[config.mk]
export PLATFORM = asap7
export DESIGN_NAME = prog_lut_flat
export DESIGN_NICKNAME = d
export VERILOG_FILES = /design/src/rtl/prog_lut_pkg.sv /design/src/rtl/prog_lut_if.sv /design/src/rtl/prog_lut_cfg.sv /design/src/rtl/prog_lut.sv /design/src/flat_wrapper.sv
export SDC_FILE = /design/constraint.sdc
export NUM_CORES = 1
export LEC_CHECK = 0
export ABC_AREA = 1
export BUFFER_PORTS_ARGS = -buffer_cell BUFx2_ASAP7_75t_R
export CELL_PAD_IN_SITES_DETAIL_PLACEMENT = 2
export CELL_PAD_IN_SITES_GLOBAL_PLACEMENT = 2
export CORE_MARGIN = 2.5
export CORE_UTILIZATION = 40
export CORNER = TC
export DETAILED_ROUTE_END_ITERATION = 12
export GPL_TIMING_DRIVEN = 0
export PLACE_DENSITY = 0.8
export SLEW_MARGIN = 40
export SYNTH_ARGS = -nofsm -noshare
export SYNTH_HDL_FRONTEND = slang
export SYNTH_SLANG_ARGS = --single-unit
[constraint.sdc]
# times in ps, capacitances in fF
create_clock -name clk -period 310 [get_ports clk]
set_clock_uncertainty 15 [all_clocks]
set_input_delay 77.5 -clock clk [delete_from_list [all_inputs] [get_ports clk]]
set_output_delay 77.5 -clock clk [all_outputs]
set_load 1 [all_outputs]
[src/rtl/prog_lut_pkg.sv]
// Shared types and sizing helpers for the programmable truth-table evaluator.
package prog_lut_pkg;

  typedef enum logic {
    ST_RUN  = 1'b0,
    ST_LOAD = 1'b1
  } state_t;

  localparam int MAX_N_IN = 6;

  function automatic int tbl_bits(input int n_in, input int n_out);
    return n_out * (1 << n_in);
  endfunction

  // Counter must be able to represent the full table length without wrapping.
  function automatic int cnt_bits(input int tbl);
    return $clog2(tbl + 1);
  endfunction

endpackage

[src/rtl/prog_lut_if.sv]
// Evaluation and serial-configuration signal bundle for prog_lut.
interface prog_lut_if #(
  parameter int N_IN  = 4,
  parameter int N_OUT = 1
) ();

  logic             in_valid;
  logic [N_IN-1:0]  in_vec;
  logic             out_valid;
  logic [N_OUT-1:0] out_vec;
  logic             cfg_start;
  logic             cfg_valid;
  logic             cfg_data;
  logic             cfg_done;
  logic             busy;

  modport master (
    output in_valid, in_vec, cfg_start, cfg_valid, cfg_data,
    input  out_valid, out_vec, cfg_done, busy
  );

  modport slave (
    input  in_valid, in_vec, cfg_start, cfg_valid, cfg_data,
    output out_valid, out_vec, cfg_done, busy
  );

endinterface

[src/rtl/prog_lut_cfg.sv]
// Serial table loader: shadow shift register, bit counter and RUN/LOAD control.
module prog_lut_cfg
  import prog_lut_pkg::*;
#(
  parameter int TBL = 16
) (
  input  logic           clk,
  input  logic           rst,
  input  logic           i_cfg_start,
  input  logic           i_cfg_valid,
  input  logic           i_cfg_data,
  output logic           o_commit,
  output logic [TBL-1:0] o_commit_data,
  output logic           o_busy
);

  localparam int CNT_W = cnt_bits(TBL);
  localparam logic [CNT_W-1:0] LAST = CNT_W'(TBL - 1);

  state_t           r_state;
  state_t           w_state_next;
  logic [CNT_W-1:0] r_cnt;
  logic [CNT_W-1:0] w_cnt_next;
  logic [TBL-1:0]   r_shadow;
  logic [TBL-1:0]   w_shadow_next;
  logic [TBL-1:0]   w_shifted;

  // LSB-first: the first bit received ends up at bit 0 after TBL shifts.
  assign w_shifted     = {i_cfg_data, r_shadow[TBL-1:1]};
  assign o_commit_data = w_shifted;
  assign o_busy        = (r_state == ST_LOAD);

  always_ff @(posedge clk) begin
    if (rst) begin
      r_state  <= ST_RUN;
      r_cnt    <= '0;
      r_shadow <= '0;
    end else begin
      r_state  <= w_state_next;
      r_cnt    <= w_cnt_next;
      r_shadow <= w_shadow_next;
    end
  end

  always_comb begin
    w_state_next  = r_state;
    w_cnt_next    = r_cnt;
    w_shadow_next = r_shadow;
    o_commit      = 1'b0;
    case (r_state)
      ST_RUN: begin
        if (i_cfg_start) begin
          w_state_next = ST_LOAD;
          w_cnt_next   = '0;
        end
      end
      ST_LOAD: begin
        // The final bit wins over a simultaneous restart request.
        if (i_cfg_valid && (r_cnt == LAST)) begin
          o_commit      = 1'b1;
          w_shadow_next = w_shifted;
          w_cnt_next    = '0;
          w_state_next  = ST_RUN;
        end else if (i_cfg_start) begin
          w_cnt_next = '0;
        end else if (i_cfg_valid) begin
          w_shadow_next = w_shifted;
          w_cnt_next    = r_cnt + 1'b1;
        end
      end
      default: w_state_next = ST_RUN;
    endcase
  end

endmodule

[src/rtl/prog_lut.sv]
// Runtime-programmable truth-table evaluator with atomic table swap and
// registered outputs; evaluation continues uninterrupted while a table loads.
module prog_lut
  import prog_lut_pkg::*;
#(
  parameter int                         N_IN  = 4,
  parameter int                         N_OUT = 1,
  parameter logic [N_OUT*(2**N_IN)-1:0] INIT  = 16'h754B
) (
  input logic       clk,
  input logic       rst,
  prog_lut_if.slave bus
);

  localparam int NENT = 1 << N_IN;
  localparam int TBL  = tbl_bits(N_IN, N_OUT);

  logic [TBL-1:0]   r_active;
  logic [N_OUT-1:0] r_out_vec;
  logic             r_out_valid;
  logic             r_cfg_done;
  logic [N_OUT-1:0] w_eval;
  logic             w_commit;
  logic [TBL-1:0]   w_commit_data;
  logic             w_busy;

  prog_lut_cfg #(
    .TBL (TBL)
  ) u_cfg (
    .clk           (clk),
    .rst           (rst),
    .i_cfg_start   (bus.cfg_start),
    .i_cfg_valid   (bus.cfg_valid),
    .i_cfg_data    (bus.cfg_data),
    .o_commit      (w_commit),
    .o_commit_data (w_commit_data),
    .o_busy        (w_busy)
  );

  for (genvar gi = 0; gi < N_OUT; gi++) begin : g_fn
    logic [NENT-1:0] w_fn;
    assign w_fn       = r_active[gi*NENT +: NENT];
    assign w_eval[gi] = w_fn[bus.in_vec];
  end

  // The lookup reads r_active before the commit lands, so the commit edge
  // still evaluates against the old table.
  always_ff @(posedge clk) begin
    if (rst) begin
      r_active    <= INIT;
      r_out_vec   <= '0;
      r_out_valid <= 1'b0;
      r_cfg_done  <= 1'b0;
    end else begin
      r_cfg_done  <= w_commit;
      r_out_valid <= bus.in_valid;
      if (w_commit) begin
        r_active <= w_commit_data;
      end
      if (bus.in_valid) begin
        r_out_vec <= w_eval;
      end
    end
  end

  assign bus.out_valid = r_out_valid;
  assign bus.out_vec   = r_out_vec;
  assign bus.cfg_done  = r_cfg_done;
  assign bus.busy      = w_busy;

endmodule

[src/flat_wrapper.sv]
// flat-port wrapper written by rule: the top's interface ports become plain ports
module prog_lut_flat import prog_lut_pkg::*;
#(
  parameter int                         N_IN  = 4,
  parameter int                         N_OUT = 1,
  parameter logic [N_OUT*(2**N_IN)-1:0] INIT  = 16'h754B
)
  (clk, rst, bus_in_valid, bus_in_vec, bus_cfg_start, bus_cfg_valid, bus_cfg_data, bus_out_valid, bus_out_vec, bus_cfg_done, bus_busy);
  prog_lut_if #(.N_IN(N_IN), .N_OUT(N_OUT)) bus_i ();
  input logic clk;
  input logic rst;
  input wire logic [$bits(bus_i.in_valid)-1:0] bus_in_valid;
  input wire logic [$bits(bus_i.in_vec)-1:0] bus_in_vec;
  input wire logic [$bits(bus_i.cfg_start)-1:0] bus_cfg_start;
  input wire logic [$bits(bus_i.cfg_valid)-1:0] bus_cfg_valid;
  input wire logic [$bits(bus_i.cfg_data)-1:0] bus_cfg_data;
  output wire logic [$bits(bus_i.out_valid)-1:0] bus_out_valid;
  output wire logic [$bits(bus_i.out_vec)-1:0] bus_out_vec;
  output wire logic [$bits(bus_i.cfg_done)-1:0] bus_cfg_done;
  output wire logic [$bits(bus_i.busy)-1:0] bus_busy;
  assign bus_i.in_valid = bus_in_valid;
  assign bus_i.in_vec = bus_in_vec;
  assign bus_i.cfg_start = bus_cfg_start;
  assign bus_i.cfg_valid = bus_cfg_valid;
  assign bus_i.cfg_data = bus_cfg_data;
  assign bus_out_valid = bus_i.out_valid;
  assign bus_out_vec = bus_i.out_vec;
  assign bus_cfg_done = bus_i.cfg_done;
  assign bus_busy = bus_i.busy;
  prog_lut #(.N_IN(N_IN), .N_OUT(N_OUT), .INIT(INIT)) u_core (.clk(clk), .rst(rst), .bus(bus_i));
endmodule
Word-level counts from Yosys, hierarchy flattened:

Index checks and enable logic that the tools add are counted.

* memories: 0
* memory bits (read-only): 0
* memory bits (writable): 0
* output and inout bits: 4
* bits in registers: 41
* bits of input ports: 10
* bits in latches: 0
* word-level logic and storage cells: 33

* reduce and logical (&&, ||, !) cells: 4
* muxes and demuxes: 15
* add/subtract/negate cells: 1
* multipliers: 0
* shifts and indexed selects: 0
* eq/ne operators: 4
* magnitude comparators: 1
* bitwise gates (word level): 1
* div/mod/pow operators: 0

Operators with widths (count)
* 2-to-1 mux 16 bit: 3
* 2-to-1 mux 5 bit: 4
* case mux 5 bit (2 select lines): 1
* adder 5 x 1 -> 5 bit, second input constant: 1
* == test 5 x 4 -> 1 bit, second input constant: 1
* < comparator 4 x 5 -> 1 bit, second input constant: 1
* 2-to-1 mux 1 bit: 5
* binary-select mux 1 bit (select 4 bit): 1
* inequality test 4 x 3 -> 1 bit, second input constant: 1
* AND reduction 3 bit: 1
* inequality test 2 x 1 -> 1 bit, second input constant: 1
* inequality test 2 bit, second input constant: 1
* case mux 1 bit (2 select lines): 1
* AND reduction 2 bit: 1
* nonzero test 2 bit: 1
* logical AND 1 bit: 1
* inverter 1 bit: 1

Depth between registers and ports, before layout:

Gate-level depths: netlist (run 1).

* depth after elaboration: 5
* depth in mapped cells: 8
* gate-level depth less buffers: 8

Hierarchy:

Synthesis (run 1) repeated with hierarchy kept, for this count alone.

* cell total of the unflattened synthesis: 230
* area, all modules: 29.670 µm²

Modules (own cells, without submodules)
* prog_lut_cfg: instances 1, area each 15.688 µm², cells each 118, seq. area each 6.124 µm²
* prog_lut: instances 1, area each 13.982 µm², cells each 112, seq. area each 5.540 µm²

Worst setup path after synthesis (run 1):

Ideal clock, no wire load.

* path type: register -> register
* start point: register u_core.u_cfg.r_cnt[0]
* end point: register u_core.u_cfg.r_state (netlist: u_core.u_cfg.o_busy)
* period minus slack after synthesis: 250.0 ps
* cell stages (with the launch flop): 7
* path slack: 60.0 ps
* data required time: 277.1 ps
* arrival time: 217.2 ps
* buffers on the path: 1
* setup time: 17.9 ps
* path through: DFFHQNx1 NOR2x2 NAND3x2 NOR2x2 NOR2x1 BUFx4f OA21x2

* cells in the longest elaborated chain, start to end: 4

RTL lines
* start: declaration: RTL line prog_lut_cfg.sv:22 `logic [CNT_W-1:0] r_cnt;`
* start signal: assignment: RTL line prog_lut_cfg.sv:40 `r_cnt <= w_cnt_next;`
* == test 5 x 4 -> 1 bit: RTL line prog_lut_cfg.sv:59 `if (i_cfg_valid && (r_cnt == LAST)) begin`
* logical AND 1 bit: RTL line prog_lut_cfg.sv:59
* 2-to-1 mux 1 bit: RTL line prog_lut_cfg.sv:59
* case mux 1 bit (2 select lines): RTL line prog_lut_cfg.sv:50 `case (r_state)`
* end signal: assignment: RTL line prog_lut_cfg.sv:39 `r_state <= w_state_next;`
* end: declaration: RTL line prog_lut_cfg.sv:20 `state_t r_state;`

No other way between the ends.
A chain may end at the register's enable or synchronous reset.

Final worst setup path (run 1):

* start point: register u_core.u_cfg.r_cnt[0]
* end point: register u_core.r_active[14] (netlist: u_core.g_fn[0].w_fn[14])

* cells in the longest elaborated chain, start to end: 4

RTL lines
* == test 5 x 4 -> 1 bit: RTL line prog_lut_cfg.sv:59
* logical AND 1 bit: RTL line prog_lut_cfg.sv:59
* 2-to-1 mux 1 bit: RTL line prog_lut_cfg.sv:59
* 2-to-1 mux 1 bit: RTL line prog_lut_cfg.sv:50
* end signal: assignment: RTL line prog_lut.sv:58 `r_active <= w_commit_data;`
* end: declaration: RTL line prog_lut.sv:18 `logic [TBL-1:0] r_active;`

No other way between the ends.

==> run summary, run 1 <==
The logs give 0 for the final routed DRC violation total and 405 for the number of filler cells placed in the layout. The H-tree generated during clock tree synthesis spans 2 levels. The first global-routing pass estimated 801 um of wire. The setup TNS is 0 ps, and the core region area is 62.58 sq um.

The maximum fanout encountered on the critical timing path came out at 10. The clock edge transition at the registers on the reported setup and hold paths is 36 ps, and the horizontal extent of the die is 13.04 um. The type of destination of the critical path is a flop. Once the clock tree was built, the setup fixing pass inserted 0 buffers. Global routing finished with a remaining overflow of 0. Max-cap violations in this run came to 0. After detailed routing, the average wire length per cell comes to 1.764 um. TritonCTS built the clock tree. The chip height was 13.04 um; the starting utilization of the core area was 41.33%. The run gives 11.98 sq um as the area of the multi-input gates. The per-instance average area after synthesis is 0.1376 sq um, and the number of buffers inserted for hold repair after clock tree synthesis is 0. After layout, the design draws a total of 0.0002680 W.

Number of I/O port buffers: 10. The combined area of all synthesized cells is 25.87 sq um, and the final cycle utilization of the critical path is 88.55%. The worst hold-check path type is in2reg. The number of inserted diodes was 0; the warning count from the yosys run was 1. The tree is rooted in a BUFx2_ASAP7_75t_R. The classification of the worst setup path was reg2reg. For this design the static power due to leakage is 23.44 nW. The minimum setup slack among reg-to-reg paths was 35 ps.

The finished cells cover 28.93 sq um. At the later pin of the worst-skew pair, clock insertion delay measures 53 ps. For the pin with the worst max-slew slack, the measured transition is 71.83 ps.

Start point of the worst min-delay path: bus_in_vec[3]. The number of nets in the synthesized netlist is 198, and the number of nets with antenna violations after routing is 0. After synthesis the netlist holds a flip-flop and latch count of 40.

Fraction of layout instances using a drive strength above 1: 26.83%. The final max-slew violation count came out at 0. After detailed routing, the total wire length is 464 um.

The sequential cells in the finished layout cover a total of 11.66 sq um. Data on the critical path is required at its endpoint by 334 ps. In the routed layout, each cell is associated on average with a via count of 5.935. The run gives 359.4 um as the sum of net half-perimeters after detailed placement. The die covers 170.1 sq um. In the post-synthesis netlist, the biggest area contributors are DFFHQNx1_ASAP7_75t_R (45%), AOI21x1_ASAP7_75t_R (13%), OA21x2_ASAP7_75t_R (7.1%), OAI21x1_ASAP7_75t_R (6.3%), AOI22x1_ASAP7_75t_R (5.1%). Setup slack closes at 35.49 ps. The congestion estimate from routability-driven global placement came to 0.5111. For hold timing, the worst endpoint is u_core.bus.out_vec. Pre-CTS setup slack: 37.69 ps.

For this block, the initial DRC count from the detailed router was 15. The buffer levels on the longest clock path came out at 2. The worst pin sits at a relative slew slack of 77.55%.

The time the worst path needs with I/O delays and setup was 274.5 ps; the critical path data arrival time was 298 ps. Counting cells, the worst reg-to-reg path comes to 6. For the final hold violation count, the log shows 0. Setup repair after global routing left no endpoint under its margin. The tools report the sequential fraction of the synthesis area as 45.10%.

The worst setup path is launched from a flop. For this design the top-level I/O count stands at 14. The worst register-to-register path ends at u_core.g_fn[0].w_fn[14]. The count of clock tree sinks came out at 40.

The maximum number of pins on one net before global-route repair was 12; the number of search-and-repair iterations in the first detailed-routing pass was 2. For this run, the top clock speed supported by timing is 3643 MHz. The initialized floorplan defines 29 standard-cell rows. In this run the critical register-to-register path is launched from u_core.u_cfg.r_cnt[0]. The total of endpoints with negative setup slack in the final report is 0.

The overall fraction of global-route tracks in use was 3.680%; the number of buffers inserted during clock tree synthesis was 5. The run gives 188 as the post-synthesis cell count. Gates resized during post-CTS repair numbered 0. The largest total area in the synthesized netlist belongs to DFFHQNx1_ASAP7_75t_R.

The routed layout has 1561 vias. In the layout the commonest cells are DFFHQNx1_ASAP7_75t_R (40), INVx1_ASAP7_75t_R (29), AOI21x1_ASAP7_75t_R (29). The synthesis-to-finish area growth came out at 11.84%. The leading cell type in the layout, fill and taps excluded is DFFHQNx1_ASAP7_75t_R. The run finished with clean final reports. Along the worst hold path, the cell count comes to 3. Post-synthesis cell type count: 19. The cell area power density came out at 9264 nW/um^2. Area share of the leading cell type in the synthesized netlist: 45.10%.

The tools report the placed cell area as 28.29 sq um. The tools report the via count of the first global-routing pass as 1653. The final layout contains 215 nets. VDD sags by at most 0.002724 V.
[worst max-delay path, cell delays in order, from the launching register on]
cell                  delay (ps)
DFFHQNx1_ASAP7_75t_R          78
NOR2x2_ASAP7_75t_R            30
NAND3x2_ASAP7_75t_R           23
NOR2x2_ASAP7_75t_R            27
NAND2x2_ASAP7_75t_R           43
INVx8_ASAP7_75t_R             21
AOI22x1_ASAP7_75t_R           19
[sequential cells by signal (all words and copies together), names as in the netlist]
| register | flops |
|---|---|
| u_core.u_cfg.r_shadow | 15 |
| u_core.g_fn.w_fn | 16 |
| u_core.u_cfg.o_busy | 1 |
| u_core.bus.out_vec | 1 |
| u_core.bus.cfg_done | 1 |
| u_core.u_cfg.r_cnt | 5 |
| u_core.bus.out_valid | 1 |
[layout make-up]
class                      instances  share of cell area, %
inverter                          31                  5.091
sequential                        40                  40.32
clock buffer                       7                  2.218
multi-input combinational        108                  41.43
tap                               58                  5.847
buffer                             9                  2.571
timing repair buffer              10                  2.520
[cell families (layout without fill, tap and decap cells)]
group / Yosys count / after routing / synth area share, %
buffers and inverters: 40 / 57 / 8.568
DFF: 40 / 40 / 45.10
AOI/OAI and AO/OA: 74 / 74 / 33.15
and+or+nand+nor: 34 / 34 / 13.19
[report_power, final]
part / internal [W] / switching (W) / total (W) / leakage, nW
combinational: 0.0000110 / 0.0000171 / 0.0000282 / 14.0
clock: 0.0000331 / 0.0000471 / 0.0000803 / 0.716
sequential: 0.000156 / 0.00000380 / 0.000160 / 8.76
total: 0.000200 / 0.0000680 / 0.000268 / 23.4
[synthesized netlist by cell type]
cell and count:
AND2x2_ASAP7_75t_R 2, AO21x1_ASAP7_75t_R 2, AOI21x1_ASAP7_75t_R 29, AOI22x1_ASAP7_75t_R 9, BUFx2_ASAP7_75t_R 7, BUFx4f_ASAP7_75t_R 2
DFFHQNx1_ASAP7_75t_R 40, INVx1_ASAP7_75t_R 29, INVx2_ASAP7_75t_R 1, INVx8_ASAP7_75t_R 1, NAND2x1_ASAP7_75t_R 10, NAND2x2_ASAP7_75t_R 2
NAND3x2_ASAP7_75t_R 1, NOR2x1_ASAP7_75t_R 11, NOR2x2_ASAP7_75t_R 2, OA211x2_ASAP7_75t_R 2, OA21x2_ASAP7_75t_R 18, OAI21x1_ASAP7_75t_R 14
OR3x1_ASAP7_75t_R 6
[metal layers]
metal,share of wire [%],wire length [um],global-route usage (%)
M2,42,197,7.847
M3,50,232,7.580
M4,4.1,19,1.233
M5,3.0,14,1.088
M6,0,0,0
M7,0,0,0
[metrics by stage]
step | cells | hold slack, ps | utilization [%]
floorplan | 188 | 36.01 | -
global placement | 256 | 38.00 | 45.20
detailed placement | 256 | 38.83 | 45.20
CTS | 263 | 23.89 | 46.23
global route | 263 | 22.65 | 46.23
finish | 263 | 24.43 | 46.23
[worst max-delay path by stage]
| stage | from | end | slack, ps | cells after the start |
|---|---|---|---|---|
| 6_report | u_core.u_cfg.r_cnt[0] | u_core.g_fn[0].w_fn[14] | 35 | 6 |
| 5_1_grt | u_core.u_cfg.r_cnt[0] | u_core.g_fn[0].w_fn[14] | 22 | 6 |
| 4_1_cts | u_core.u_cfg.r_cnt[0] | u_core.g_fn[0].w_fn[14] | 35 | 6 |
| 3_5_place_dp | u_core.u_cfg.r_cnt[0] | u_core.g_fn[0].w_fn[14] | 38 | 6 |
| 3_3_place_gp | bus_cfg_valid | u_core.g_fn[0].w_fn[14] | 39 | 6 |
| 2_1_floorplan | u_core.u_cfg.r_cnt[0] | u_core.u_cfg.o_busy | 60 | 6 |
Power figures use the tool's default switching activity.
==> inputs of run 2 (changes only) <==
--- a/config.mk
+++ b/config.mk
@@ -9,12 +9,12 @@
 export BUFFER_PORTS_ARGS = -buffer_cell BUFx2_ASAP7_75t_R
 export CELL_PAD_IN_SITES_DETAIL_PLACEMENT = 2
 export CELL_PAD_IN_SITES_GLOBAL_PLACEMENT = 2
-export CORE_MARGIN = 2.5
+export CORE_MARGIN = 1
 export CORE_UTILIZATION = 40
 export CORNER = TC
 export DETAILED_ROUTE_END_ITERATION = 12
 export GPL_TIMING_DRIVEN = 0
-export PLACE_DENSITY = 0.8
+export PLACE_DENSITY = 0.92
 export SLEW_MARGIN = 40
 export SYNTH_ARGS = -nofsm -noshare
 export SYNTH_HDL_FRONTEND = slang
==> run 2 against run 1 <==
Effect of this change: critical endpoint is now u_core.g_fn[0].w_fn[13]; flip-flop and latch count unchanged; sequential power about the same; die area down 41%; cell count unchanged; critical path type unchanged; combinational power down 2%.
==> run summary, run 2 (synthesis gave the netlist of run 1 again) <==
Number of buffers inserted during clock tree synthesis: 5 (unchanged). The tools report the boundary pin count as 14 (unchanged). The data required time at the worst endpoint is 335 ps (about the same). The largest individual stage delay along the critical path comes from the cell DFFHQNx1_ASAP7_75t_R. The maximum fanout encountered on the critical timing path came out at 10 (unchanged). For the buffers inserted during post-CTS setup optimization, the log shows 0 (unchanged).

The routed length per instance came out at 1.612 um (-8.6%). The cell depth of the worst flop-to-flop path is 6 (unchanged). For the count of clock tree sinks, the log shows 40 (unchanged). The fraction of layout instances using a drive strength above 1 works out to 26.83% (unchanged). The number of I/O port buffers came out at 10 (unchanged).

The startpoint identified for the worst hold timing path is bus_in_vec[3]. The path class of the tightest hold or removal check is in2reg. The time the worst path needs with I/O delays and setup is 280.0 ps (+5.491 ps), and the instance count after placement with tap cells included is 256 (unchanged).

The flip-flop count of the largest register after layout came out at 16 (unchanged). The top cell types in the final layout, fill and taps aside, are DFFHQNx1_ASAP7_75t_R (40), INVx1_ASAP7_75t_R (29), AOI21x1_ASAP7_75t_R (29). For the post-layout net count, the log shows 215 (unchanged). The logs give 54 ps (+2 ps) for the source-to-sink clock delay at the later pin of the worst-skew pair and 337.7 um (-6.0%) for the sum of net half-perimeters after detailed placement. The setup TNS is 0 ps (unchanged). The logs give 0.0001860 W (-7.0%) for the internal power component and 29 (unchanged) for the standard-cell row count. The tools report the total congestion overflow after global routing as 0 (unchanged). The number of search-and-repair iterations in the first detailed-routing pass is 2 (unchanged), and the clock edge transition at the registers on the reported setup and hold paths is 38 ps (+2 ps).

Number of vias per cell: 5.871 (-1.1%). The tools report the H-tree depth reported by CTS as 2 (unchanged). The chip height was 10.04 um (-23%).

The run gives 0 (unchanged) as the number of nets with antenna violations after routing. The flow ran to the end, and the final reports show no timing, DRC or antenna violations. For the starting utilization of the core area, the log shows 41.33% (unchanged).

The tools report the relative contribution of combinational cells to total power as 10.8% (+0.3 points). The critical path goes through NOR2x2 -> NAND3x2 -> NOR2x2 -> NAND2x2 -> INVx8 -> AOI22x1. For the final routed wirelength across all metal layers, the log shows 424 um (-8.6%). The cell area power density came out at 8915 nW/um^2 (-3.8%).

The final hold violation count was 0 (unchanged); the final max-slew violation count was 0 (unchanged). Worst flop-to-flop path endpoint: u_core.g_fn[0].w_fn[13]. The switching part of the total power works out to 27.56% (+2.2 points).

The max capacitance violation total was 0 (unchanged). The minimum setup slack among reg-to-reg paths is 30 ps (-5 ps), and the total of endpoints with negative setup slack in the final report is 0 (unchanged). The tree is rooted in a BUFx2_ASAP7_75t_R.

Upper clock frequency limit: 3571 MHz (-2.0%). The stage delay of the slowest cell on the critical path came out at 80 ps (+2 ps). The logs give 0.002068 V (-24%) for the maximum ir drop on the vdd rail and 263 (unchanged) for the number of standard cells in the layout, taps in and fillers out.

The maximum number of pins on one net before global-route repair was 13 (+1); the post-cts sizing count was 0 (unchanged). The logs give 0 (unchanged) for the number of buffers inserted for hold repair after clock tree synthesis and 78.70% (+1.1 points) for the relative slew slack. Die outline area: 100.8 sq um (-41%). Part of the total power dissipated in the clock network: 27.0% (-3.0 points). The critical path is of the reg2reg type. The worst-case hold slack came out at 24.27 ps (-0.1625 ps). Setup repair after global routing left no endpoint under its margin. The first-pass GRT wire length came out at 717 um (-10%). The worst setup path is captured at a flop.

The via count of the routed design was 1544 (-1.1%). Cell occurring most often along the worst timing path: NOR2x2_ASAP7_75t_R. The area growth from synthesis to layout is 11.33%.

The final cycle utilization of the critical path works out to 90.32% (+1.8 points). For hold timing, the worst endpoint is u_core.bus.out_vec. TritonCTS built the clock tree. The tools report the buffer levels on the longest clock path as 2 (unchanged).

For the overall fraction of global-route tracks in use, the log shows 5.707% (+2.0 points). The register share of total power is 62.2% (+2.7 points). For the core region area, the log shows 62.58 sq um (unchanged). The violation count after the first detailed-route iteration came out at 16 (+1).

The logs give 1614 (-2.4%) for the via count of the first global-routing pass and 0 (unchanged) for the final routed DRC violation total. The measured slew at the worst slew-check pin is 68.16 ps (-3.671 ps). The number of inserted diodes is 0 (unchanged), and the net switching power figure is 0.00007074 W (+4.0%). Startpoint kind of the worst setup timing path: a flop.

The horizontal extent of the die came out at 10.04 um (-23%). The logs give 23.22 nW (-0.95%) for the static power due to leakage and 305 ps (+7 ps) for the critical path data arrival time. The launch point of the worst reg-to-reg path was u_core.u_cfg.r_cnt[0].

The cell depth of the worst min-delay path was 3 (unchanged). The leading cell type in the layout, fill and taps excluded is DFFHQNx1_ASAP7_75t_R. For the final weighted congestion in routability-driven placement, the log shows 0.5271 (+3.1%).
run 2: how the worst max path moves through the flow:
stage | slack, ps | cells after the start | end | start
global placement | 40 | 6 | u_core.g_fn[0].w_fn[13] | bus_cfg_valid
CTS | 30 | 6 | u_core.g_fn[0].w_fn[13] | u_core.u_cfg.r_cnt[0]
floorplan | 60 | 6 | u_core.u_cfg.o_busy | u_core.u_cfg.r_cnt[0]
global route | 16 | 6 | u_core.g_fn[0].w_fn[14] | u_core.u_cfg.r_cnt[0]
finish | 30 | 6 | u_core.g_fn[0].w_fn[13] | u_core.u_cfg.r_cnt[0]
detailed placement | 37 | 6 | u_core.g_fn[0].w_fn[14] | u_core.u_cfg.r_cnt[0]
run 2: power by group through the flow:
stage           clock, W  sequential [W]  combinational [W]
6_report       0.0000694        0.000160          0.0000277
5_1_grt        0.0000744        0.000160          0.0000295
4_1_cts        0.0000706        0.000160          0.0000281
3_5_place_dp           0        0.000166          0.0000281
3_3_place_gp           0        0.000166          0.0000276
2_1_floorplan          0        0.000166          0.0000227
run 2: metal layers:
layer / wire (um) / part of all wire, % / GRT usage [%] / vias to the layer above
M1: - / - / - / 647
M2: 184 / 43 / 12.48 / 857
M3: 213 / 50 / 11.72 / 25
M4: 11 / 2.6 / 1.020 / 15
M5: 15 / 3.5 / 2.426 / 0
M6: 0 / 0 / 0 / 0
M7: 0 / 0 / 0 / -
run 2: area by class of cell:
cell class                 instances  area [sq um]
fill                             386         33.78
multi-input combinational        108         11.98
sequential                        40         11.66
tap                               58         1.691
inverter                          31         1.473
buffer                             9        0.7436
timing repair buffer              10        0.7290
clock buffer                       5        0.3645
clock inverter                     2        0.1458
run 2: metrics by stage:
step | total power [W] | instance area (sq um) | setup slack, ps | utilization [%]
2_1_floorplan | 0.0001886 | 25.86 | 59.99 | -
3_3_place_gp | 0.0001940 | 28.29 | 39.81 | 45.20
4_1_cts | 0.0002583 | 28.80 | 30.08 | 46.02
5_1_grt | 0.0002637 | 28.80 | 16.50 | 46.02
6_report | 0.0002567 | 28.80 | 30.00 | 46.02
3_5_place_dp | 0.0001945 | 28.29 | 37.28 | 45.20
run 2: critical path, delay by kind of cell (launching register included):
kind            cells  cell delay, ps
buf+inv             1              21
simple gates        4             125
flops               1              80
compound gates      1              19
==> inputs of run 3 (changes only) <==
--- a/config.mk
+++ b/config.mk
@@ -5,7 +5,6 @@
 export SDC_FILE = /design/constraint.sdc
 export NUM_CORES = 1
 export LEC_CHECK = 0
-export ABC_AREA = 1
 export BUFFER_PORTS_ARGS = -buffer_cell BUFx2_ASAP7_75t_R
 export CELL_PAD_IN_SITES_DETAIL_PLACEMENT = 2
 export CELL_PAD_IN_SITES_GLOBAL_PLACEMENT = 2
@@ -14,7 +13,7 @@
 export CORNER = TC
 export DETAILED_ROUTE_END_ITERATION = 12
 export GPL_TIMING_DRIVEN = 0
-export PLACE_DENSITY = 0.92
+export PLACE_DENSITY = 0.91
 export SLEW_MARGIN = 40
 export SYNTH_ARGS = -nofsm -noshare
 export SYNTH_HDL_FRONTEND = slang
==> run 3 against run 2 <==
Effect of this change: die area is 6.1% lower; register-to-register slack worse by 19 ps; first-iteration DRC count rose by 38%; wire length stayed put; worst setup slack worse by 19 ps; synthesized area shrank 7.6%; synthesized cell count down 12%; hold slack worse by 0.42 ps; non-clock buffer count increased by 1.
==> run summary, run 3 <==
The flow ran to the end, and the final reports show no timing, DRC or antenna violations. Fraction of layout instances using a drive strength above 1: 28.11% (+1.3 points). Startpoint kind of the worst setup timing path: a flop. For the placed cell area, the log shows 26.40 sq um (-6.6%). The final routed DRC violation total is 0 (unchanged). The classification of the worst setup path was reg2reg.

The area growth from synthesis to layout is 13.30%. The final max-slew violation count came out at 0 (unchanged). Sum of net half-perimeters after detailed placement: 335.8 um (-0.56%). The sum of routed wire segments on M2 is 178 um (-3.3%). The total chip power was 0.0002629 W (+2.4%).

The worst register-to-register path begins at u_core.u_cfg.o_busy. Total of flip-flops plus latches after synthesis: 40 (unchanged). Setup repair after global routing left no endpoint under its margin. In the synthesized netlist, the cells that appear most often are DFFHQNx1_ASAP7_75t_R (40), AO21x1_ASAP7_75t_R (18), INVx1_ASAP7_75t_R (17). The critical path goes through OR2x2 -> OR5x2 -> AND2x4 -> BUFx6f -> AO21x1 -> AOI21x1.

The flip-flop count of the largest register after layout was 16 (unchanged); the amount of wire on M4 after detailed routing was 13 um (+18%). For the number of nets with antenna violations after routing, the log shows 0 (unchanged). The number of nets in the synthesized netlist is 175 (-12%), and the post-synthesis cell type count is 24 (+5). The cell depth of the worst min-delay path works out to 2 (-1).

The stage delay of the slowest cell on the critical path works out to 73 ps (-7 ps). Ranked by total cell area, the synthesized netlist is headed by DFFHQNx1_ASAP7_75t_R (49%), AOI21x1_ASAP7_75t_R (6.8%), AOI22x1_ASAP7_75t_R (6.7%), AO21x1_ASAP7_75t_R (6.6%), NAND2x1_ASAP7_75t_R (3.7%). The run gives 3347 MHz (-6.3%) as the upper clock frequency limit. The first-pass GRT wire length is 725 um (+1.1%), and the setup TNS is 0 ps (unchanged). The die outline area was 94.65 sq um (-6.1%). The max capacitance violation total is 0 (unchanged). The area share of the leading cell type in the synthesized netlist came out at 48.81% (+3.7 points). The final worst-path setup slack was 11.26 ps (-18.74 ps); the post-cts sizing count was 0 (unchanged). Horizontal extent of the die: 9.729 um (-3.1%). The via count of the routed design was 1436 (-7.0%).

Time the worst path needs with I/O delays and setup: 298.7 ps (+18.74 ps). The relative slew slack came out at 74.54% (-4.2 points). The endpoint identified for the worst register-to-register timing path is u_core.u_cfg.r_shadow[9].

Leaving out fill and tap cells, the most frequent cells in the layout are DFFHQNx1_ASAP7_75t_R (40), BUFx2_ASAP7_75t_R (20), AO21x1_ASAP7_75t_R (18). Worst hold-check path type: in2reg. The total congestion overflow after global routing is 0 (unchanged), and the sequential fraction of the synthesis area is 48.81% (+3.7 points).

Critical path data arrival time: 324 ps (+19 ps). TritonCTS built the clock tree. The run gives 41.22% (-0.11 points) as the starting utilization of the core area.

The number of standard cells in the layout, taps in and fillers out was 241 (-8.4%). Maximum fanout encountered on the critical timing path: 10 (unchanged). The fraction of registers with async set/reset is 0% (unchanged), and the buffers inserted during post-CTS setup optimization is 0 (unchanged). The number of inserted diodes is 0 (unchanged), and the final cycle utilization of the critical path is 96.37% (+6.0 points). The number of vias per cell was 5.959 (+1.5%); the cell depth of the worst flop-to-flop path was 6 (unchanged).

Among all stages on the critical path, the largest delay is contributed by DFFHQNx1_ASAP7_75t_R. The number of buffers inserted for hold repair after clock tree synthesis came out at 0 (unchanged). The tools report the buffer levels on the longest clock path as 2 (unchanged). The chip height is 9.729 um (-3.1%), and the source-to-sink clock delay at the later pin of the worst-skew pair is 54 ps (about the same). The H-tree depth reported by CTS came out at 2 (unchanged). The final hold violation count was 0 (unchanged).

In this run the clock root is driven by a BUFx2_ASAP7_75t_R. The maximum number of pins on one net before global-route repair was 13 (unchanged); the instance count after placement with tap cells included was 233 (-9.0%). The tools report the internal power component as 0.0001959 W (+5.4%).

The core region area came out at 57.97 sq um (-7.4%). The endpoint of the worst hold-timing path was u_core.g_fn[0].w_fn[15]. For the standard-cell row count, the log shows 28 (-3.4%).

The switching part of the total power is 25.48% (-2.1 points). The cell family contributing the most delay on the critical path is simple AND/OR/NAND/NOR gates. The post-layout net count came out at 194 (-9.8%). The tools report the post-synthesis cell count as 165 (-12%). The number of search-and-repair iterations in the first detailed-routing pass was 3 (+1); the relative contribution of combinational cells to total power was 8.9% (-1.9 points). The logs give 1 (unchanged) for the warning count from the yosys run and 0.7113 ps (-36.56 ps) for the pre-CTS setup slack. Total of endpoints with negative setup slack in the final report: 0 (unchanged). The minimum setup slack among reg-to-reg paths is 11 ps (-19 ps). The worst hold path begins at bus_cfg_data. The run gives 27.08 sq um (-6.0%) as the total non-filler cell area in the finished layout.

The maximum ir drop on the vdd rail was 0.001841 V (-11%); the cell area power density was 9710 nW/um^2 (+8.9%). The combined area of all synthesized cells is 23.90 sq um (-7.6%), and the count of buffering cells on the critical path with inverters included is 1 (unchanged). The final routed wirelength across all metal layers was 424 um (unchanged); the measured slew at the worst slew-check pin was 81.47 ps (+13.31 ps). The routed length per instance came out at 1.759 um (+9.1%). The clock edge transition at the registers on the reported setup and hold paths is 37 ps (about the same). The per-instance average area after synthesis was 0.1448 sq um (+5.3%). The number of I/O port buffers was 12 (+2). The tools report the net switching power figure as 0.00006698 W (-5.3%).

The part of the total power dissipated in the clock network was 30.3% (+3.3 points). For this run, the leading register cell type out of synthesis is DFFHQNx1_ASAP7_75t_R. The tools report the type of destination of the critical path as a flop. The violation count after the first detailed-route iteration is 22 (+6), and the boundary pin count is 14 (unchanged). Leaving out fill and tap cells, the most frequent cell in the layout is DFFHQNx1_ASAP7_75t_R.

The tools report the via count of the first global-routing pass as 1527 (-5.4%). The logs give 23.40 nW (+0.75%) for the static power due to leakage and 5.908% (+0.20 points) for the overall fraction of global-route tracks in use. The amount of wire on M3 after detailed routing is 221 um (+3.8%), and the data required time at the worst endpoint is 335 ps (about the same).

The number of buffers inserted during clock tree synthesis came out at 5 (unchanged). Leading cell type by number of instances after synthesis: DFFHQNx1_ASAP7_75t_R. The run gives 0.5233 (-0.72%) as the final weighted congestion in routability-driven placement. Summed over all instances, the cell type with the most area after synthesis is DFFHQNx1_ASAP7_75t_R. The logs give 40 (unchanged) for the count of clock tree sinks and 60.8% (-1.4 points) for the register share of total power.
[run 3: cell types whose count changed in the layout (fill, tap and decap cells not counted), moves of 7 or more]
cell                 before  now
AND2x2_ASAP7_75t_R        2    9
AO21x1_ASAP7_75t_R        2   18
AOI21x1_ASAP7_75t_R      29   14
INVx1_ASAP7_75t_R        29   17
NOR2x1_ASAP7_75t_R       11    2
OA21x2_ASAP7_75t_R       18    1
OAI21x1_ASAP7_75t_R      14    1
[run 3: final cells by class]
cell class	instances	area (sq um)
multi-input cells	99	10.44
inverters	18	0.8456
clock buffers	7	0.5978
plain buffers	8	0.9477
fillers	363	30.90
flip-flops and latches	40	11.66
well taps	56	1.633
clock inverters	1	0.07290
repair buffers	12	0.8748
[run 3: worst max path at each step]
stage / start / endpoint / slack (ps) / depth (start not counted)
after floorplan: bus_cfg_valid / u_core.u_cfg.r_shadow[14] / 33 / 6
after CTS: u_core.u_cfg.o_busy / u_core.u_cfg.r_shadow[10] / 12 / 6
after detailed placement: bus_cfg_valid / u_core.u_cfg.r_shadow[8] / 0.7 / 7
after global routing: u_core.u_cfg.o_busy / u_core.u_cfg.r_shadow[13] / 3 / 6
after global placement: bus_cfg_valid / u_core.u_cfg.r_shadow[8] / 5 / 7
final: u_core.u_cfg.o_busy / u_core.u_cfg.r_shadow[9] / 11 / 6
[run 3: cells by family (layout without fill, tap and decap cells)]
family                 Yosys count  count (layout)  synth area share [%]
AOI/OAI and AO/OA               57              57                 27.76
DFF                             40              40                 48.81
and+or+nand+nor                 42              42                 15.92
buffers and inverters           26              46                 7.505
[run 3: power by group through the flow]
stage          clock network (W)  registers [W]  logic (W)
2_1_floorplan                  0       0.000166  0.0000179
3_3_place_gp                   0       0.000166  0.0000228
3_5_place_dp                   0       0.000167  0.0000236
4_1_cts                0.0000808       0.000160  0.0000237
5_1_grt                0.0000851       0.000160  0.0000248
6_report               0.0000797       0.000160  0.0000235
[run 3: per-stage QoR]
step,hold slack (ps),util [%]
5_1_grt,19.84,46.71
4_1_cts,22.28,46.71
3_3_place_gp,36.40,45.55
6_report,23.84,46.71
2_1_floorplan,35.23,-
3_5_place_dp,37.63,45.55
[run 3: routing by layer]
| layer | GRT usage [%] | share of wire (%) | vias to the layer above |
|---|---|---|---|
| M1 | - | - | 605 |
| M2 | 12.34 | 42 | 794 |
| M3 | 12.36 | 52 | 25 |
| M4 | 1.729 | 3.1 | 12 |
| M5 | 2.111 | 2.6 | 0 |
| M6 | 0 | 0 | 0 |
| M7 | 0 | 0 | - |
